--- src/rtl/deskew_addr_scan.sv ---
// Frame-scan read-address generator: walks width x height pixels, one address per handshake.
// Optional bound check on emitted addresses is built when DESKEW_ADDR_SCAN_BOUND_CHECK_EN is defined.
module deskew_addr_scan #(
  parameter int ADDR_W    = 17,
  parameter int COORD_W   = 9,
  parameter int MEM_DEPTH = 76800
) (
  input  logic               clk,
  input  logic               rst_n,
  input  logic               start,
  input  logic               sclr,
  input  logic [ADDR_W-1:0]  offset,
  input  logic [COORD_W-1:0] stride,
  input  logic [COORD_W-1:0] width,
  input  logic [COORD_W-1:0] height,
  input  logic [COORD_W-1:0] shift,
  output logic [ADDR_W-1:0]  addr,
  output logic               addr_valid,
  input  logic               addr_ready,
  output logic               busy,
  output logic               done,
  output logic               oob_err
);

  // Handshake: a pixel transfers on any cycle with addr_valid && addr_ready; addr and
  // addr_valid depend only on registered state, so they hold steady while ready is low.

  typedef enum logic {IDLE = 1'b0, RUN = 1'b1} state_t;

  state_t             state, state_next;
  logic [ADDR_W-1:0]  offset_q;
  logic [ADDR_W-1:0]  row_acc;
  logic [COORD_W-1:0] stride_q;
  logic [COORD_W-1:0] width_q;
  logic [COORD_W-1:0] height_q;
  logic [COORD_W-1:0] shift_q;
  logic [COORD_W-1:0] x;
  logic [COORD_W-1:0] y;
  logic               done_q;

  logic xfer;
  logic last_col;
  logic last_row;
  logic size_ok;
  logic start_ok;

  assign xfer     = (state == RUN) && addr_ready && !sclr;
  assign last_col = (x == width_q - COORD_W'(1));
  assign last_row = (y == height_q - COORD_W'(1));
  assign size_ok  = (width != '0) && (height != '0);
  assign start_ok = (state == IDLE) && start && size_ok && !sclr;

  always_ff @(posedge clk or negedge rst_n) begin
    if (!rst_n) state <= IDLE;
    else        state <= state_next;
  end

  always_comb begin
    state_next = state;
    if (sclr) begin
      state_next = IDLE;
    end else begin
      case (state)
        IDLE:    if (start && size_ok) state_next = RUN;
        RUN:     if (addr_ready && last_col && last_row) state_next = IDLE;
        default: state_next = IDLE;
      endcase
    end
  end

  always_comb begin
    addr_valid = (state == RUN);
    busy       = (state == RUN);
  end

  assign addr = offset_q + row_acc + ADDR_W'(shift_q) + ADDR_W'(x);
  assign done = done_q;

  always_ff @(posedge clk or negedge rst_n) begin
    if (!rst_n) begin
      offset_q <= '0;
      row_acc  <= '0;
      stride_q <= '0;
      width_q  <= '0;
      height_q <= '0;
      shift_q  <= '0;
      x        <= '0;
      y        <= '0;
      done_q   <= 1'b0;
    end else if (sclr) begin
      row_acc  <= '0;
      x        <= '0;
      y        <= '0;
      done_q   <= 1'b0;
    end else begin
      done_q <= 1'b0;
      if (state == IDLE && start) begin
        if (size_ok) begin
          offset_q <= offset;
          stride_q <= stride;
          width_q  <= width;
          height_q <= height;
          shift_q  <= shift;
          row_acc  <= '0;
          x        <= '0;
          y        <= '0;
        end else begin
          // Degenerate region: no addresses, but the controller still sees completion.
          done_q <= 1'b1;
        end
      end else if (xfer) begin
        if (!last_col) begin
          x <= x + COORD_W'(1);
        end else if (!last_row) begin
          x       <= '0;
          y       <= y + COORD_W'(1);
          row_acc <= row_acc + ADDR_W'(stride_q);
          shift_q <= shift;
        end else begin
          x       <= '0;
          y       <= '0;
          row_acc <= '0;
          done_q  <= 1'b1;
        end
      end
    end
  end

`ifdef DESKEW_ADDR_SCAN_BOUND_CHECK_EN
  localparam logic [ADDR_W:0] MEM_LIMIT = (ADDR_W+1)'(MEM_DEPTH);

  logic oob_q;

  always_ff @(posedge clk or negedge rst_n) begin
    if (!rst_n)                                   oob_q <= 1'b0;
    else if (start_ok)                            oob_q <= 1'b0;
    else if (xfer && ({1'b0, addr} >= MEM_LIMIT)) oob_q <= 1'b1;
  end

  assign oob_err = oob_q;
`else
  // Constant zero; no comparator is built in this configuration.
  assign oob_err = (MEM_DEPTH < 0);
`endif

endmodule

--- config.mk ---
export PLATFORM = asap7
export DESIGN_NAME = deskew_addr_scan
export DESIGN_NICKNAME = d
export VERILOG_FILES = /design/src/rtl/deskew_addr_scan.sv
export SDC_FILE = /design/constraint.sdc
export NUM_CORES = 1
export LEC_CHECK = 0
export BUFFER_PORTS_ARGS = -buffer_cell BUFx2_ASAP7_75t_R
export CELL_PAD_IN_SITES_DETAIL_PLACEMENT = 1
export CELL_PAD_IN_SITES_GLOBAL_PLACEMENT = 1
export CORE_MARGIN = 1
export CORE_UTILIZATION = 40
export CORNER = BC
export CTS_BUF_LIST = BUFx4_ASAP7_75t_R BUFx8_ASAP7_75t_R
export DETAILED_ROUTE_END_ITERATION = 10
export GPL_ROUTABILITY_DRIVEN = 0
export PLACE_DENSITY_LB_ADDON = 0.1
export SYNTH_ARGS = -nofsm -noshare
export SYNTH_HDL_FRONTEND = slang
export SYNTH_SLANG_ARGS = --single-unit
--- constraint.sdc ---
# times in ps, capacitances in fF
create_clock -name clk -period 560 [get_ports clk]
set_input_delay 112 -clock clk [delete_from_list [all_inputs] [get_ports clk]]
set_output_delay 112 -clock clk [all_outputs]
set_load 2 [all_outputs]
==> key figures, run 1 <==
Status
  • Status: complete, no violations

Global routing
  • Largest net degree at the start of global routing: 72
  • GR Overflow Total: 0
  • Vias in the first global route: 6261
  • Global-route wire length before repair: 3.061 mm
  • Gr usage total: 7.777%

Critical path
  • Crit path arrival time: between 400 and 500 ps
  • Worst Setup SP: row_acc[3]
  • WS Path Type: flop to primary output
  • CP max FO: 4
  • Worst reg2reg startpoint: stride_q[0]
  • Endpoint class of the critical path: primary output
  • Worst Setup Start Kind: flop
  • CP required: approximately 450 ps

Cells and area
  • Diodes inserted: 0
  • FF/Latch Area: 34.12 um2
  • Multi-input gate area: approximately 53 um2
  • Final #Nets: 898
  • Syn-to-layout area delta: 12.46%
  • Layout cell share with drive strength beyond 1: between 30% and 40%
  • Layout fillers: ~1500

Timing
  • Clock skew: roughly 4.4 ps
  • Setup TNS: 0 ps
  • Final Max Tran Viols: 0
  • Final min period: approximately 540 ps
  • Fin. Hold Viols: 0
  • Measured slew at the worst slew-check pin: between 200 and 300 ps
  • F_max: between 1500 and 2000 MHz
  • Slew headroom: between 10% and 20%
  • Endpoints failing setup: 0
  • RSZ-0062 raised after global routing: false
  • Worst hold margin: around 43 ps
  • Final worst-path cycle share: 96.29%

Die
  • Placeable Area: approximately 230 um2
  • Rows: 56
  • Num ports: 79
  • Die X: approximately 17 um
  • DIE AREA: roughly 300 um2
  • Die Ht: around 17 um
  • Initial Util: about two fifths

Drt
  • Total number of vias: 6256
  • Routed length on M4: 93 um
  • DRC: 0
  • Initial DRT Pass Iterations: 4
  • M3 wire length: about 950 um
  • Final ANT Viol Nets: 0
  • WL M2: about 800 um
  • Initial DRC Count: between 80 and 90
  • WL/cell: ~2 um
  • Via/cell ratio: 6.684
  • Final wirelength: ~1.9 mm

CTS
  • Hold buffers post-CTS: 0
  • Worst skew pair latency: roughly 50 ps
  • Clock transition at path regs: ~21 ps
  • H-tree depth: 3
  • CTS buffer count: 9
  • CTS tree: done
  • Root Buffer: BUFx4
  • Clock Path Buffers: 2
  • Sink Count: 90

Pwr
  • Worst vdd ir: 5.590 mV
  • Leakage power: 56.59 nW
  • PwrDens: 12520 nW/um2

Yosys
  • Cell area after synthesis: 94.22 um2
  • Ys flop type: DFFASRHQNx1
  • Sequential share of the synthesized area: between 30% and 40%
  • Synth Area per Inst: approximately 0.14 um2
  • Syn Inst Count: 669
  • Post-synth ARST share: 100.0%
  • Library cells used by synthesis: 47
  • Synth warnings: 1
  • Flop and latch count out of synthesis: 90

Placed design
  • Detailed Place HPWL: 1.425 mm
  • Port buffer count: 77

Run
  • Max-cap violations: 0

Worst hold path
  • Worst Hold Class: flop to flop
  • Hold wc startpoint: x[6]
-- power by group --
group          switching [mW]  internal [mW]
combinational           0.394          0.476
clock                  0.0920         0.0531
sequential             0.0658          0.246
-- final cells by class --
| cell class | count | share of cell area, % |
|---|---|---|
| clock buffer | 10 | 1.032 |
| clock inverter | 6 | 0.4679 |
| inverter | 75 | 3.110 |
| multi-input combinational | 468 | 50.47 |
| sequential | 90 | 32.20 |
| tap | 112 | 3.082 |
| tie | 91 | 3.757 |
| timing repair buffer | 84 | 5.876 |
-- metrics by stage --
step	total power [mW]	utilization [%]	cells	instance area, um2	setup WS (ps)
after global placement	1.165	44.97	915	103.9	53.62
after global routing	1.384	45.85	936	106.0	1.339
after detailed placement	1.176	44.97	915	103.9	45.22
after CTS	1.338	45.81	935	105.9	8.811
final	1.327	45.85	936	106.0	20.77
after floorplan	1.029	-	758	98.11	84.71
-- flip-flops by register name (all words and copies together) (netlist names) --
signal      flops
stride_q        9
done            1
row_acc        17
x               9
offset_q       17
y               9
height_q        9
addr_valid      1
width_q         9
shift_q         9
-- per-layer routing --
metal  up-vias  part of all wire (%)  global-route usage, %
M4          41                   4.9                  1.700
M3         213                    50                  16.01
M1        2379                     -                      -
M6           0                     0                      0
M5           0                   2.3                  1.973
M7           -                     0                      0
M2        3623                    42                  18.28
-- what timing repair did --
item | CTS | global route
gates cloned | 0 | 0
endpoints found under the setup margin | 2 | 2
setup buffers | 4 | 1
gates resized for setup | 0 | 1
pin swaps | 2 | 3
-- synth_stat cells, types with 3 or more instances --
cell type    count  area [um2]
OA211x2          6      0.6998
OR3x1           29       2.537
BUFx6f           3      0.4374
BUFx2           25       1.823
AOI211x1         4      0.6998
AND4x1           5      0.5103
XOR2x2          25       4.010
AOI21x1          9       1.050
BUFx12f          3      0.7873
INVx1           75       3.281
FAx1            21       4.287
OR2x2           26       2.274
DFFASRHQNx1     90       34.12
OAI21x1         26       3.033
OR4x1            6      0.6124
OA21x2          36       3.674
NAND2x1         32       2.799
AO32x1           6      0.6998
AND3x1          17       1.487
AND2x2          23       2.012
BUFx3            3      0.2624
NOR2x1          40       3.499
AO21x1          68       5.949
XNOR2x2         39       6.255
MAJx2           23       3.018
-- critical path, cell delays in order (launching register included) --
cell	delay, ps
DFFASRHQNx1	58
INVx1	22
FAx1	34
INVx1	13
FAx1	77
AO22x1	36
OAI22x1	16
AO21x1	24
OAI21x1	12
AO21x1	22
OA211x2	26
XNOR2x2	21
BUFx2	15
-- cell families (layout without fill, tap and decap cells) --
logic type / Yosys count / in the layout / synth area share, %
flip-flops: 90 / 90 / 36.21
adder cells (fa/ha/maj): 44 / 44 / 7.753
AO/OA/AOI/OAI: 167 / 167 / 18.69
AND/OR/NAND/NOR: 191 / 191 / 18.99
other: 2 / 91 / 0.09285
XOR/XNOR: 66 / 66 / 11.27
buffers and inverters: 109 / 175 / 6.995
-- layout by cell type, fill, tap and decap left out, types with 3 or more instances in the layout --
cell,Yosys,final
AND2x2,23,23
AND3x1,17,17
AND4x1,5,5
AO21x1,68,68
AO32x1,6,6
AOI211x1,4,4
AOI21x1,9,9
BUFx2,25,77
BUFx3,3,7
BUFx4,0,9
DFFASRHQNx1,90,90
FAx1,21,21
INVx1,75,74
INVx4,0,3
MAJx2,23,23
NAND2x1,32,32
NOR2x1,40,39
OA211x2,6,6
OA21x2,36,36
OAI21x1,26,26
OR2x2,26,26
OR3x1,29,29
OR4x1,6,6
TIEHIx1,1,90
XNOR2x2,39,39
XOR2x2,25,25
-- path summary, 6_finish.rpt --
| kind | cells after the start | to | slack [ps] |
|---|---|---|---|
| max in group asynchronous | 2 | shift_q[7] | 358 |
| min in group asynchronous | 1 | stride_q[0] | 97 |
| worst min-delay path | 1 | x[6] | 43 |
| worst min register to register | 1 | x[6] | 43 |
| worst max register to register | 17 | row_acc[16] | 123 |
| worst max-delay path | 12 | addr[16] | 21 |
No activity file was read; power rests on OpenSTA's default activity.
==> run 2: changes to the inputs <==
--- a/config.mk
+++ b/config.mk
@@ -6,6 +6,7 @@
 export NUM_CORES = 1
 export LEC_CHECK = 0
 export BUFFER_PORTS_ARGS = -buffer_cell BUFx2_ASAP7_75t_R
+export CAP_MARGIN = 0
 export CELL_PAD_IN_SITES_DETAIL_PLACEMENT = 1
 export CELL_PAD_IN_SITES_GLOBAL_PLACEMENT = 1
 export CORE_MARGIN = 1
==> constraint.sdc (replaced) <==
# times in ps, capacitances in fF
create_clock -name clk -period 560 [get_ports clk]
set_input_delay 112 -clock clk [delete_from_list [all_inputs] [get_ports clk]]
set_output_delay 112 -clock clk [all_outputs]
set_load 1 [all_outputs]
==> run 2 against run 1 <==
Compared with the run above:
- sequential share of layout area is essentially flat
- clock-buffer cell count is 1 higher
- utilization shrank 0.063 points
- largest power group unchanged
- die area is the same
- via count is 0.18% lower
- sequential power hardly changed
- cell area decreased by 0.14%
- hold slack better by 0.29 ps
- sequential cell count is the same
==> key figures, run 2 (synthesized netlist as in run 1, its figures left out) <==
Critical path
  • Endpoint class of the critical path: primary output (unchanged)
  • Crit path arrival time: 427 ps (about the same)
  • CP Buf/Inv Count: 4 (was 3)
  • Crit path max-delay cell type: DFFASRHQNx1 (was FAx1)
  • Slowest stage delay, CP: 52 ps (was 77 ps)
  • Crit-path most repeated cell: FAx1
  • CP max FO: 4 (unchanged)
  • Worst-path cell chain: INVx1 > FAx1 > FAx1 > BUFx3 > NAND2x1 > FAx1 > INVx1 > MAJx2 > MAJx2 > OAI21x1 > OA211x2 > NOR2x1 > OA21x2 > XNOR2x2 > BUFx2 (was INVx1 > FAx1 > INVx1 > FAx1 > AO22x1 > OAI22x1 > AO21x1 > OAI21x1 > AO21x1 > OA211x2 > XNOR2x2 > BUFx2)
  • CP required: 448 ps (about the same)
  • WS Path Type: flop to primary output (unchanged)
  • CP top delay family: adder cells (was compound AO/OA/AOI/OAI gates)
  • Worst Setup Start Kind: flop (unchanged)

Timing
  • Setup TNS: 0 ps (unchanged)
  • Slew headroom: 10.08% (was 13.78%)
  • RSZ-0062 raised after global routing: false (unchanged)
  • F_max: 1857 MHz (was 1855 MHz)
  • Endpoints failing setup: 0 (unchanged)
  • Measured slew at the worst slew-check pin: 287.7 ps (was 275.9 ps)
  • Fin. Hold Viols: 0 (unchanged)
  • Clock skew: 3.685 ps (was 4.366 ps)
  • Final Max Tran Viols: 0 (unchanged)
  • Final worst-path cycle share: 96.17% (was 96.29%)
  • Worst hold margin: 43.09 ps (was 42.80 ps)
  • Final min period: 538.6 ps (was 539.2 ps)
  • Setup slack after layout: 21.42 ps (was 20.77 ps)

Pwr
  • Leakage power: 56.46 nW (was 56.59 nW)
  • Net Sw Frac: 40.11% (was 41.55%)
  • Comb pwr share: 64.8% (was 65.6%)
  • Sw Pwr: 517.6 uW (was 551.4 uW)
  • Clock share of power: 11.0% (was 10.9%)
  • Seq pwr share: 24.2% (was 23.5%)
  • PwrDens: 12200 nW/um2 (was 12520 nW/um2)
  • Power, Total: 1.290 mW (was 1.327 mW)
  • Worst vdd ir: 6.106 mV (was 5.590 mV)
  • Internal: 772.8 uW (was 775.5 uW)

Die
  • Die X: 17.35 um (unchanged)
  • Rows: 56 (unchanged)
  • Die Ht: 17.35 um (unchanged)
  • DIE AREA: 300.9 um2 (unchanged)
  • Placeable Area: 231.1 um2 (unchanged)
  • Num ports: 79 (unchanged)
  • Initial Util: 40.77% (unchanged)

Run
  • Max-cap violations: 0 (unchanged)

Cells and area
  • Non-filler cells, final: 935 (was 936)
  • Largest registers: offset_q: 17 flops, row_acc: 17 flops (unchanged)
  • Post-layout util: 45.79% (was 45.85%)
  • Diodes inserted: 0 (unchanged)
  • Syn-to-layout area delta: 12.30% (was 12.46%)
  • Layout cell share with drive strength beyond 1: 35.48% (was 35.68%)
  • Most frequent cells in the layout: DFFASRHQNx1 (90), TIEHIx1 (90), BUFx2 (77), INVx1 (75), AO21x1 (68) (was DFFASRHQNx1 (90), TIEHIx1 (90), BUFx2 (77), INVx1 (74), AO21x1 (68))
  • Final #Nets: 897 (was 898)
  • Layout fillers: 1537 (was 1530)
  • Design area: 105.8 um2 (was 106.0 um2)

Drt
  • Via/cell ratio: 6.679 (was 6.684)
  • Total number of vias: 6245 (was 6256)
  • WL/cell: 2.033 um (was 2.017 um)
  • Routed length on M4: 95 um (was 93 um)
  • Final ANT Viol Nets: 0 (unchanged)
  • WL M2: 809 um (was 801 um)
  • Initial DRT Pass Iterations: 3 (was 4)
  • Initial DRC Count: 158 (was 89)
  • Final wirelength: 1.901 mm (was 1.888 mm)
  • M3 wire length: 947 um (was 950 um)
  • Highest Signal Layer: M5 (unchanged)
  • DRC: 0 (unchanged)

CTS
  • Sink Count: 90 (unchanged)
  • Worst skew pair latency: 49 ps (was 50 ps)
  • Clock transition at path regs: 22 ps (was 21 ps)
  • Root Buffer: BUFx4 (unchanged)
  • CTS buffer count: 9 (unchanged)
  • Post-CTS sizing: 0 (unchanged)
  • H-tree depth: 3 (unchanged)
  • Hold buffers post-CTS: 0 (unchanged)
  • Clock Path Buffers: 2 (unchanged)
  • CTS tree: done (unchanged)

Global routing
  • Gr usage total: 7.798% (was 7.777%)
  • Largest net degree at the start of global routing: 72 (unchanged)
  • Global-route wire length before repair: 3.060 mm (was 3.061 mm)
  • Vias in the first global route: 6232 (was 6261)
  • GR Overflow Total: 0 (unchanged)

Placed design
  • Place WS: 47.37 ps (was 45.22 ps)
  • Detailed Place HPWL: 1.433 mm (was 1.425 mm)
  • Dpl cells: 915 (unchanged)
  • Dpl cell area: 103.9 um2 (unchanged)
  • Port buffer count: 77 (unchanged)

Worst hold path
  • Worst Hold Class: flop to flop (unchanged)

Status
  • Status: complete, no violations (unchanged)
run 2: worst register-to-register path: stages (launching register included):
cell and delay (ps):
DFFASRHQNx1 57, OR2x2 24, FAx1 26, INVx1 13
MAJx2 22, MAJx2 22, MAJx2 21, MAJx2 22
MAJx2 21, MAJx2 19, INVx1 9, FAx1 25
OR3x1 34, OR2x2 24, OR3x1 30, OR3x1 27
OAI21x1 10, OA21x2 18
run 2: final cells by class:
class                           count  area, um2  area share (%)
Clock inverter                      5     0.3499          0.3307
Timing Repair Buffer               83      6.138           5.801
Sequential cell                    90      34.12           32.24
Tie cell                           91      3.980           3.762
Tap cell                          112      3.266           3.087
Clock buffer                       11      1.196           1.130
Inverter                           75      3.281           3.100
Multi-Input combinational cell    468      53.48           50.54
run 2: timing repair:
item,4_1_cts,5_1_grt
pin swaps,2,3
setup endpoints to repair,2,2
setup buffers,3,1
run 2: path summary, 6_finish.rpt:
| path | from | to | slack [ps] | cells past startpoint |
|---|---|---|---|---|
| max | row_acc[1] | addr[13] | 21 | 15 |
| min | x[6] | x[6] | 43 | 1 |
| max reg2reg | stride_q[0] | row_acc[16] | 122 | 17 |
| min reg2reg | x[6] | x[6] | 43 | 1 |
| max in group asynchronous | rst_n | shift_q[7] | 369 | 2 |
| min in group asynchronous | rst_n | stride_q[0] | 100 | 1 |
run 2: power groups by stage:
stage | registers, mW | clock network, mW | logic (mW)
after global placement | 0.316 | 0 | 0.818
after global routing | 0.317 | 0.152 | 0.878
after detailed placement | 0.318 | 0 | 0.828
final | 0.312 | 0.143 | 0.836
after floorplan | 0.294 | 0 | 0.705
after CTS | 0.312 | 0.144 | 0.844
run 2: metal layers:
metal  vias to the layer above  GRT usage (%)
M1                        2376              -
M4                          42          1.557
M3                         235          15.88
M6                           0              0
M7                           -              0
M5                           0          2.107
M2                        3592          18.56
==> run 3: changes to the inputs <==
--- a/config.mk
+++ b/config.mk
@@ -5,12 +5,13 @@
 export SDC_FILE = /design/constraint.sdc
 export NUM_CORES = 1
 export LEC_CHECK = 0
+export ABC_CLOCK_PERIOD_IN_PS = 540
 export BUFFER_PORTS_ARGS = -buffer_cell BUFx2_ASAP7_75t_R
 export CAP_MARGIN = 0
 export CELL_PAD_IN_SITES_DETAIL_PLACEMENT = 1
 export CELL_PAD_IN_SITES_GLOBAL_PLACEMENT = 1
 export CORE_MARGIN = 1
-export CORE_UTILIZATION = 40
+export CORE_UTILIZATION = 30
 export CORNER = BC
 export CTS_BUF_LIST = BUFx4_ASAP7_75t_R BUFx8_ASAP7_75t_R
 export DETAILED_ROUTE_END_ITERATION = 10
==> constraint.sdc (replaced) <==
# times in ps, capacitances in fF
create_clock -name clk -period 540 [get_ports clk]
set_input_delay 108 -clock clk [delete_from_list [all_inputs] [get_ports clk]]
set_output_delay 108 -clock clk [all_outputs]
set_load 1 [all_outputs]
==> run 3 against run 2 <==
Compared with the run above:
- total power up 8.5%
- global-route usage down 1.3 points
- clock skew up 0.24 ps
- largest cell class unchanged
==> key figures, run 3 (synthesized netlist as in run 1, its figures left out) <==
Status
  • Status: complete, no violations (unchanged)

Drt
  • Final wirelength: 2.012 mm (was 1.901 mm)
  • Initial DRC Count: 144 (was 158)
  • WL/cell: 2.074 um (was 2.033 um)
  • Initial DRT Pass Iterations: 4 (was 3)
  • Final ANT Viol Nets: 0 (unchanged)
  • Via/cell ratio: 6.504 (was 6.679)
  • Total number of vias: 6309 (was 6245)
  • DRC: 0 (unchanged)

Critical path
  • WS Path Type: flop to primary output (unchanged)
  • R2r endpoint: row_acc[16] (unchanged)
  • Worst Setup Start Kind: flop (unchanged)
  • CP required: 432 ps (was 448 ps)
  • Crit path arrival time: 421 ps (was 427 ps)
  • Crit path max-delay cell type: FAx1 (was DFFASRHQNx1)
  • Slack of the worst reg-to-reg path: 108 ps (was 122 ps)
  • CP Buf/Inv Count: 3 (was 4)
  • CP max FO: 4 (unchanged)
  • Worst Reg-to-Reg Cells: 17 (unchanged)
  • CP top delay family: adder cells (unchanged)
  • Slowest stage delay, CP: 57 ps (was 52 ps)
  • Endpoint class of the critical path: primary output (unchanged)
  • WP depth: 14 (was 15)
  • Worst-path cell chain: INVx2 > FAx1 > FAx1 > NAND2x1 > FAx1 > INVx1 > MAJx2 > MAJx2 > OAI21x1 > OA211x2 > NOR2x2 > OA21x2 > XNOR2x2 > BUFx3 (was INVx1 > FAx1 > FAx1 > BUFx3 > NAND2x1 > FAx1 > INVx1 > MAJx2 > MAJx2 > OAI21x1 > OA211x2 > NOR2x1 > OA21x2 > XNOR2x2 > BUFx2)
  • Worst reg2reg startpoint: row_acc[0] (was stride_q[0])
  • Crit-path most repeated cell: FAx1 (unchanged)

Cells and area
  • Final #Nets: 914 (was 897)
  • Largest registers: offset_q: 17 flops, row_acc: 17 flops (unchanged)
  • Layout cell share with drive strength beyond 1: 37.38% (was 35.48%)
  • Most frequent cells in the layout: DFFASRHQNx1 (90), TIEHIx1 (90), BUFx2 (74), INVx1 (71), AO21x1 (68) (was DFFASRHQNx1 (90), TIEHIx1 (90), BUFx2 (77), INVx1 (75), AO21x1 (68))
  • Syn-to-layout area delta: 14.86% (was 12.30%)
  • Diodes inserted: 0 (unchanged)
  • Post-layout util: 34.92% (was 45.79%)
  • Non-filler cells, final: 970 (was 935)

Timing
  • F_max: around 1900 MHz
  • Fin. Hold Viols: 0 (unchanged)
  • Final min period: 528.5 ps
  • Measured slew at the worst slew-check pin: 189.7 ps (was 287.7 ps)
  • Slew headroom: 40.72% (was 10.08%)
  • Final Max Tran Viols: 0 (unchanged)
  • Final worst-path cycle share: slightly below 100%
  • Endpoints failing setup: 0 (unchanged)
  • Setup TNS: 0 ps (unchanged)
  • Clock skew: 3.930 ps (was 3.685 ps)
  • RSZ-0062 raised after global routing: true (was false)
  • Setup slack after layout: 11.49 ps (was 21.42 ps)

Worst hold path
  • Worst hold endpoint: y[8] (was x[6])
  • Worst Hold Class: flop to flop (unchanged)
  • Hold wc startpoint: y[8] (was x[6])
  • Hold Path Stages: 1 (unchanged)

CTS
  • Clock Path Buffers: 2 (unchanged)
  • Worst skew pair latency: 52 ps (was 49 ps)
  • Sink Count: 90 (unchanged)
  • CTS buffer count: 9 (unchanged)
  • Hold buffers post-CTS: 0 (unchanged)
  • Root Buffer: BUFx4 (unchanged)
  • CTS tree: done (unchanged)
  • H-tree depth: 3 (unchanged)
  • Clock transition at path regs: 22 ps (about the same)

Die
  • Die Ht: 19.72 um (was 17.35 um)
  • Rows: 65 (was 56)
  • DIE AREA: 388.9 um2 (was 300.9 um2)
  • Initial Util: 30.40% (was 40.77%)
  • Num ports: 79 (unchanged)
  • Die X: 19.72 um (was 17.35 um)
  • Placeable Area: 309.9 um2 (was 231.1 um2)

Placed design
  • Dpl cells: 934 (was 915)
  • Place WS: 35.06 ps (was 47.37 ps)
  • Port buffer count: 77 (unchanged)
  • Detailed Place HPWL: 1.489 mm (was 1.433 mm)

Pwr
  • Worst vdd ir: 3.730 mV (was 6.106 mV)
  • PwrDens: 12940 nW/um2 (was 12200 nW/um2)
  • Leakage power: 58.15 nW (was 56.46 nW)
  • Power, Total: 1.400 mW (was 1.290 mW)

Global routing
  • Largest net degree at the start of global routing: 69 (was 72)
  • Gr usage total: 6.483% (was 7.798%)
  • Global-route wire length before repair: 3.184 mm (was 3.060 mm)
  • Vias in the first global route: 6235 (was 6232)
  • GR Overflow Total: 0 (unchanged)

Run
  • Max-cap violations: 0 (unchanged)
-- run 3: report_power, final --
group,internal (mW),total (mW),switching [mW]
sequential,0.255,0.321,0.0658
combinational,0.535,0.932,0.397
clock,0.0510,0.147,0.0962
-- run 3: repair_timing --
action / CTS / global route
setup buffers: 8 / 12
pin swaps: 6 / 8
resized for setup: 0 / 8
endpoints found under the setup margin: 4 / 5
-- run 3: worst max path at each step --
stage | start | end
after floorplan | row_acc[1] | addr[13]
after global placement | row_acc[1] | addr[13]
after detailed placement | row_acc[1] | addr[13]
after CTS | row_acc[1] | addr[13]
after global routing | row_acc[1] | addr[13]
final | shift_q[1] | addr[13]
-- run 3: layout make-up --
type,count,area (um2)
Multi-Input combinational cell,468,53.54
Tap cell,130,3.791
Fill cell,1797,201.7
Timing Repair Buffer,100,7.727
Inverter,75,3.339
Clock inverter,6,0.6998
Tie cell,91,3.980
Sequential cell,90,34.12
Clock buffer,10,1.021
-- run 3: per-layer routing --
layer / routed length, um / GRT usage, %
M7: 0 / 0
M6: 0 / 0
M5: 47 / 1.484
M4: 100 / 2.126
M3: 1002 / 13.39
M2: 862 / 14.51
-- run 3: through the flow --
stage,instance area [um2],hold WS [ps]
final,108.2,43.08
after global routing,108.2,45.10
after CTS,107.0,43.34
after detailed placement,104.5,42.89
after global placement,104.5,41.92
after floorplan,98.11,40.37
